$ cat src/rtl/writeback_unit.sv
// Writeback unit: buffers execute results in a 2-entry FIFO and retires them
// into a 16 x 64-bit architectural register file through a single write port.
module writeback_unit (
    input  logic        clk,
    input  logic        resetN,
    input  logic        resultValidIn,
    output logic        resultReadyOut,
    input  logic [3:0]  destRegIn,
    input  logic        destRegValidIn,
    input  logic [63:0] destValueIn,
    input  logic [3:0]  destRegisterSpecialIn,
    input  logic        destRegisterSpecialValidIn,
    input  logic [63:0] destSpecialValueIn,
    input  logic [63:0] nextRipIn,
    output logic [63:0] registerFileOut [0:15],
    output logic [63:0] ripOut,
    output logic        wbStallOut,
    output logic [15:0] pendingMaskOut,
    output logic [31:0] retiredCountOut
);

    typedef enum logic [1:0] {
        IDLE,
        WR_PRIMARY,
        WR_SPECIAL
    } state_t;

    typedef struct packed {
        logic [3:0]  dest_reg;
        logic        dest_valid;
        logic [63:0] dest_value;
        logic [3:0]  spec_reg;
        logic        spec_valid;
        logic [63:0] spec_value;
        logic [63:0] next_rip;
    } entry_t;

    state_t      state;
    state_t      next_state;
    logic [1:0]  count;
    logic [1:0]  next_count;
    logic        head;
    logic        tail;
    entry_t      fifo [0:1];
    entry_t      head_entry;

    logic        accept;
    logic        pop;
    logic        wr_en;
    logic [3:0]  wr_addr;
    logic [63:0] wr_data;

    assign head_entry     = fifo[head];
    assign resultReadyOut = (count != 2'd2);
    assign accept         = resultValidIn && resultReadyOut;
    assign wbStallOut     = (count == 2'd2) || (state == WR_SPECIAL);

    // NOTE: every signal gets a default at the top of the block so that no
    // path leaves it unassigned; otherwise synthesis infers a latch.
    always_comb begin
        pop        = 1'b0;
        wr_en      = 1'b0;
        wr_addr    = '0;
        wr_data    = '0;
        next_state = state;

        if (count != 2'd0) begin
            if (state == WR_SPECIAL) begin
                wr_en   = 1'b1;
                wr_addr = head_entry.spec_reg;
                wr_data = head_entry.spec_value;
                pop     = 1'b1;
            end else begin
                if (head_entry.dest_valid) begin
                    wr_en   = 1'b1;
                    wr_addr = head_entry.dest_reg;
                    wr_data = head_entry.dest_value;
                end
                // The special half goes out next cycle; the entry stays at the head.
                if (head_entry.spec_valid) begin
                    next_state = WR_SPECIAL;
                end else begin
                    pop = 1'b1;
                end
            end
        end

        next_count = count + {1'b0, accept} - {1'b0, pop};

        if (pop) begin
            next_state = (next_count != 2'd0) ? WR_PRIMARY : IDLE;
        end
    end

    always_comb begin
        pendingMaskOut = '0;
        for (int i = 0; i < 2; i++) begin
            if ((count == 2'd2) || ((count == 2'd1) && (head == 1'(i)))) begin
                if (fifo[i].dest_valid) pendingMaskOut[fifo[i].dest_reg] = 1'b1;
                if (fifo[i].spec_valid) pendingMaskOut[fifo[i].spec_reg] = 1'b1;
            end
        end
    end

    // NOTE: sequential state uses non-blocking assignments so every register
    // samples the pre-edge values, independent of statement order.
    always_ff @(posedge clk) begin
        if (!resetN) begin
            state           <= IDLE;
            count           <= 2'd0;
            head            <= 1'b0;
            tail            <= 1'b0;
            ripOut          <= '0;
            retiredCountOut <= '0;
            for (int i = 0; i < 16; i++) begin
                registerFileOut[i] <= '0;
            end
        end else begin
            state <= next_state;
            count <= next_count;
            if (accept) begin
                tail <= ~tail;
            end
            if (pop) begin
                head            <= ~head;
                ripOut          <= head_entry.next_rip;
                retiredCountOut <= retiredCountOut + 32'd1;
            end
            if (wr_en) begin
                registerFileOut[wr_addr] <= wr_data;
            end
        end
    end

    // NOTE: FIFO payload is deliberately left out of reset; only count and the
    // pointers decide which slots are live, so stale data is never observed.
    always_ff @(posedge clk) begin
        if (accept) begin
            fifo[tail] <= '{
                dest_reg:   destRegIn,
                dest_valid: destRegValidIn,
                dest_value: destValueIn,
                spec_reg:   destRegisterSpecialIn,
                spec_valid: destRegisterSpecialValidIn,
                spec_value: destSpecialValueIn,
                next_rip:   nextRipIn
            };
        end
    end

endmodule
$ cat config.mk
export PLATFORM = asap7
export DESIGN_NAME = writeback_unit
export DESIGN_NICKNAME = d
export VERILOG_FILES = /design/src/rtl/writeback_unit.sv
export SDC_FILE = /design/constraint.sdc
export NUM_CORES = 2
export LEC_CHECK = 0
export BUFFER_PORTS_ARGS = -buffer_cell BUFx4_ASAP7_75t_R
export CORE_MARGIN = 1
export CORE_UTILIZATION = 25
export CORNER = TC
export DETAILED_ROUTE_END_ITERATION = 12
export PLACE_DENSITY = 0.47
export SYNTH_ARGS = -nofsm -noshare
export SYNTH_HDL_FRONTEND = slang
export SYNTH_SLANG_ARGS = --single-unit
$ cat constraint.sdc
# times in ps, capacitances in fF
create_clock -name clk -period 430 [get_ports clk]
set_clock_uncertainty 15 [all_clocks]
set_input_delay 21.5 -clock clk [delete_from_list [all_inputs] [get_ports clk]]
set_output_delay 21.5 -clock clk [all_outputs]
set_load 10 [all_outputs]
==> results by group <==
Run status
  • Outcome: finished, violations left
  • Failing checks: setup timing

Logic synthesis
  • Mapped Area: 961.1 um^2
  • Cells after Synth: between 7000 and 8000
  • Syn_area_per_cell: 0.1221 um^2
  • Synthesized flop and latch total: 1531
  • Post-Syn Nets: a little over 8000
  • Synth warnings: 1
  • Synth unique cells: 40
  • Seq/Total Area, Yosys: 0.4645

Die
  • Starting Density: 0.2510
  • Die Ht: about 64 um
  • Die Area: 4096 um^2
  • Core Region: 3830 um^2
  • Die width: approximately 64 um
  • Top Ports: roughly 1300
  • Cell row count: about 230

Worst setup path
  • Data arrival, critical path: approximately 540 ps
  • Critical path, cell by cell: INVx3, AOI221x1, BUFx6f, BUFx6f, AO32x1, BUFx3, OR5x1, BUFx10, BUFx12f, BUFx12f, AND3x1, AO21x1
  • Max FO, Critical Path: 10
  • Critical-path top delay cell: DFFHQNx3
  • CP Launch Type: register
  • WP buf/inv: 7
  • Data required, critical path: approximately 530 ps
  • CP peak stage delay: ~84 ps
  • Kind of critical path: register to register
  • Crit end category: register
  • CP delay by family, top: buffers and inverters

Cells and area
  • Finished Core Util: 0.3409
  • Layout cell share with drive strength beyond 1: 0.4936
  • Final #Nets: 10940
  • Finished Cell Area: roughly 1300 um^2
  • Antenna diodes: 0
  • Area added between synthesis and finish: 35.83%

STA
  • Slew @ Worst Pin: 314.0 ps
  • Final Setup Violations: 98
  • RSZ-0062 raised after global routing: yes
  • Slew headroom: 0.01878
  • Ratio of final minimum period to clock period: 1.029
  • Final setup margin: -12.32 ps
  • Final Hold Viols: 0
  • Slew Viols, Final: 0
  • Fmax: 2261 MHz
  • Period minus WS final: 442.3 ps

Global routing
  • Gr usage total: 0.1067
  • Grt ovf: 0
  • Vias in the first global route: 70408
  • Global-route wire length before repair: 51420 um
  • Largest net degree at the start of global routing: 126

Drt
  • Final wirelength: about 39000 um
  • Vias/cell: roughly 7.2
  • Mean routed wirelength per cell: around 3.4 um
  • DRC viols: 0
  • Routed via count: between 80000 and 90000
  • Initial DRC Count: approximately 1400
  • Drt pass-1 iters: 5
  • ANT nets after route: 0

CTS
  • Clock Tree Root: BUFx16f
  • Reg clk slew, reported paths: between 15 and 20 ps
  • CTS Buf Count: 95
  • Htree depth: 3
  • Worst skew pair latency: 128 ps
  • Clk buf depth: 4
  • CTS tree: done
  • CTS Sinks: 1531

Placement
  • Dpl ws: -22.71 ps
  • PortBufs: 1342
  • HPWL Detailed: 28130 um
  • Post-DP Area: approximately 1100 um^2
  • Routability cong.: 0.5886

Min path
  • Hold Crit Class: primary input to register

Pwr
  • Peak supply drop: around 4600 uV
  • PD cells: 10520 nW/um^2
  • Leak: 1563 nW

Job
  • Max-Cap Viols: 0
worst register-to-register path: stages (launching register included):
cell and delay (ps):
DFFHQNx3 84, INVx3 14, AOI221x1 20, BUFx6f 29, BUFx6f 19, AO32x1 34
BUFx3 26, OR5x1 49, BUFx10 30, BUFx12f 48, BUFx12f 22, AND3x1 21
AO21x1 22
sequential cells by signal, indices dropped and copies added, names as in the netlist, named ones only:
name and flops:
head 1, count 2, registerFileOut 1024, tail 1
ripOut 64, state 2, retiredCountOut 32, fifo 404
layer usage:
metal,routed length (um),GRT usage
M2,15910,0.2571
M3,17350,0.2038
M4,4505,0.04507
M5,999,0.01574
M6,6,0
M7,0,0
through the flow:
step / cells / setup TNS (ps) / power (mW) / hold slack, ps
4_1_cts: 11407 / 0 / 13.61 / 0.09431
3_3_place_gp: 9745 / -603.8 / 9.145 / 39.87
2_1_floorplan: 7871 / 0 / 8.114 / 14.70
6_report: 11494 / -372.3 / 13.74 / 22.09
3_5_place_dp: 9745 / -649.8 / 9.151 / 39.96
5_1_grt: 11494 / -5267 / 14.09 / 10.53
layout make-up:
class                           instances  area, um^2
Inverter                             1281       56.10
Timing Repair Buffer                 3402       322.5
Clock inverter                         25       3.689
Multi-Input combinational cell       4424       407.5
Fill cell                           18186        2524
Clock buffer                          142       49.12
Tap cell                              689       20.09
Sequential cell                      1531       446.5
power by group:
part	switching, mW	internal (mW)	total [mW]	leakage [nW]
Sequential	0.269	4.96	5.22	340
Clock	1.66	2.57	4.23	81.7
Combinational	2.46	1.82	4.28	1140
Total	4.39	9.35	13.7	1560
cells by family (layout without fill, tap and decap cells):
kind of cell | Yosys count | in the layout | share of synthesized area
AND/OR/NAND/NOR | 2559 | 2559 | 0.2347
XOR/XNOR | 23 | 23 | 0.003914
AO/OA/AOI/OAI | 1842 | 1842 | 0.1832
flip-flops | 1531 | 1531 | 0.4645
buffers and inverters | 1916 | 4850 | 0.1136
final timing paths:
kind,start,to,slack [ps],depth (start not counted)
hold / removal,destValueIn[52],fifo[1][185],22,8
setup reg to reg,register,registerFileOut[426],-12,12
hold reg to reg,fifo[1][88],fifo[1][88],50,2
setup / recovery,register,registerFileOut[426],-12,12
what timing repair did:
action,in CTS,in global routing
endpoints found under the hold margin,576,0
hold buffers,1495,0
setup buffers,0,61
resized for setup,7,193
pin swaps,2,35
setup endpoints to repair,63,755
gates cloned,0,29
cell usage after synthesis, drive strengths merged:
library cell	instances	area, um^2
AO32	32	3.732
OA211	195	22.74
AO22	16	2.100
OAI22	1	0.1458
BUF	635	53.09
OR5	14	1.633
AND3	795	69.55
DFFHQN	1531	446.4
AOI22	4	0.5832
XOR2	1	0.1604
AOI221	2	0.4082
OR2	75	6.561
OR4	12	1.225
AND2	1146	100.7
OAI21	76	8.865
NOR2	277	24.23
OA21	75	7.655
AOI21	1	0.1166
AOI211	1	0.1750
NAND2	216	19.30
AND4	4	0.4082
XNOR2	22	3.601
AND5	1	0.2916
AO21	1432	128.6
OR3	19	1.662
INV	1281	56.10
OA33	5	0.7290
AO33	2	0.2916
layout by cell type, fill, tap and decap left out, drive strengths merged:
cell type,n
NOR2,277
CKINVDC,6
OR2,75
BUF,3544
AOI22,4
OA33,5
AOI21,1
XNOR2,22
INV,1300
OAI21,76
OA211,195
OA21,75
AND4,4
OAI22,1
OR5,14
AO32,32
AOI221,2
NAND2,216
AO22,16
AOI211,1
OR4,12
AND2,1146
AO21,1432
DFFHQN,1531
XOR2,1
AO33,2
AND5,1
AND3,795
OR3,19
Note: power is estimated with default switching activity, not from simulation.
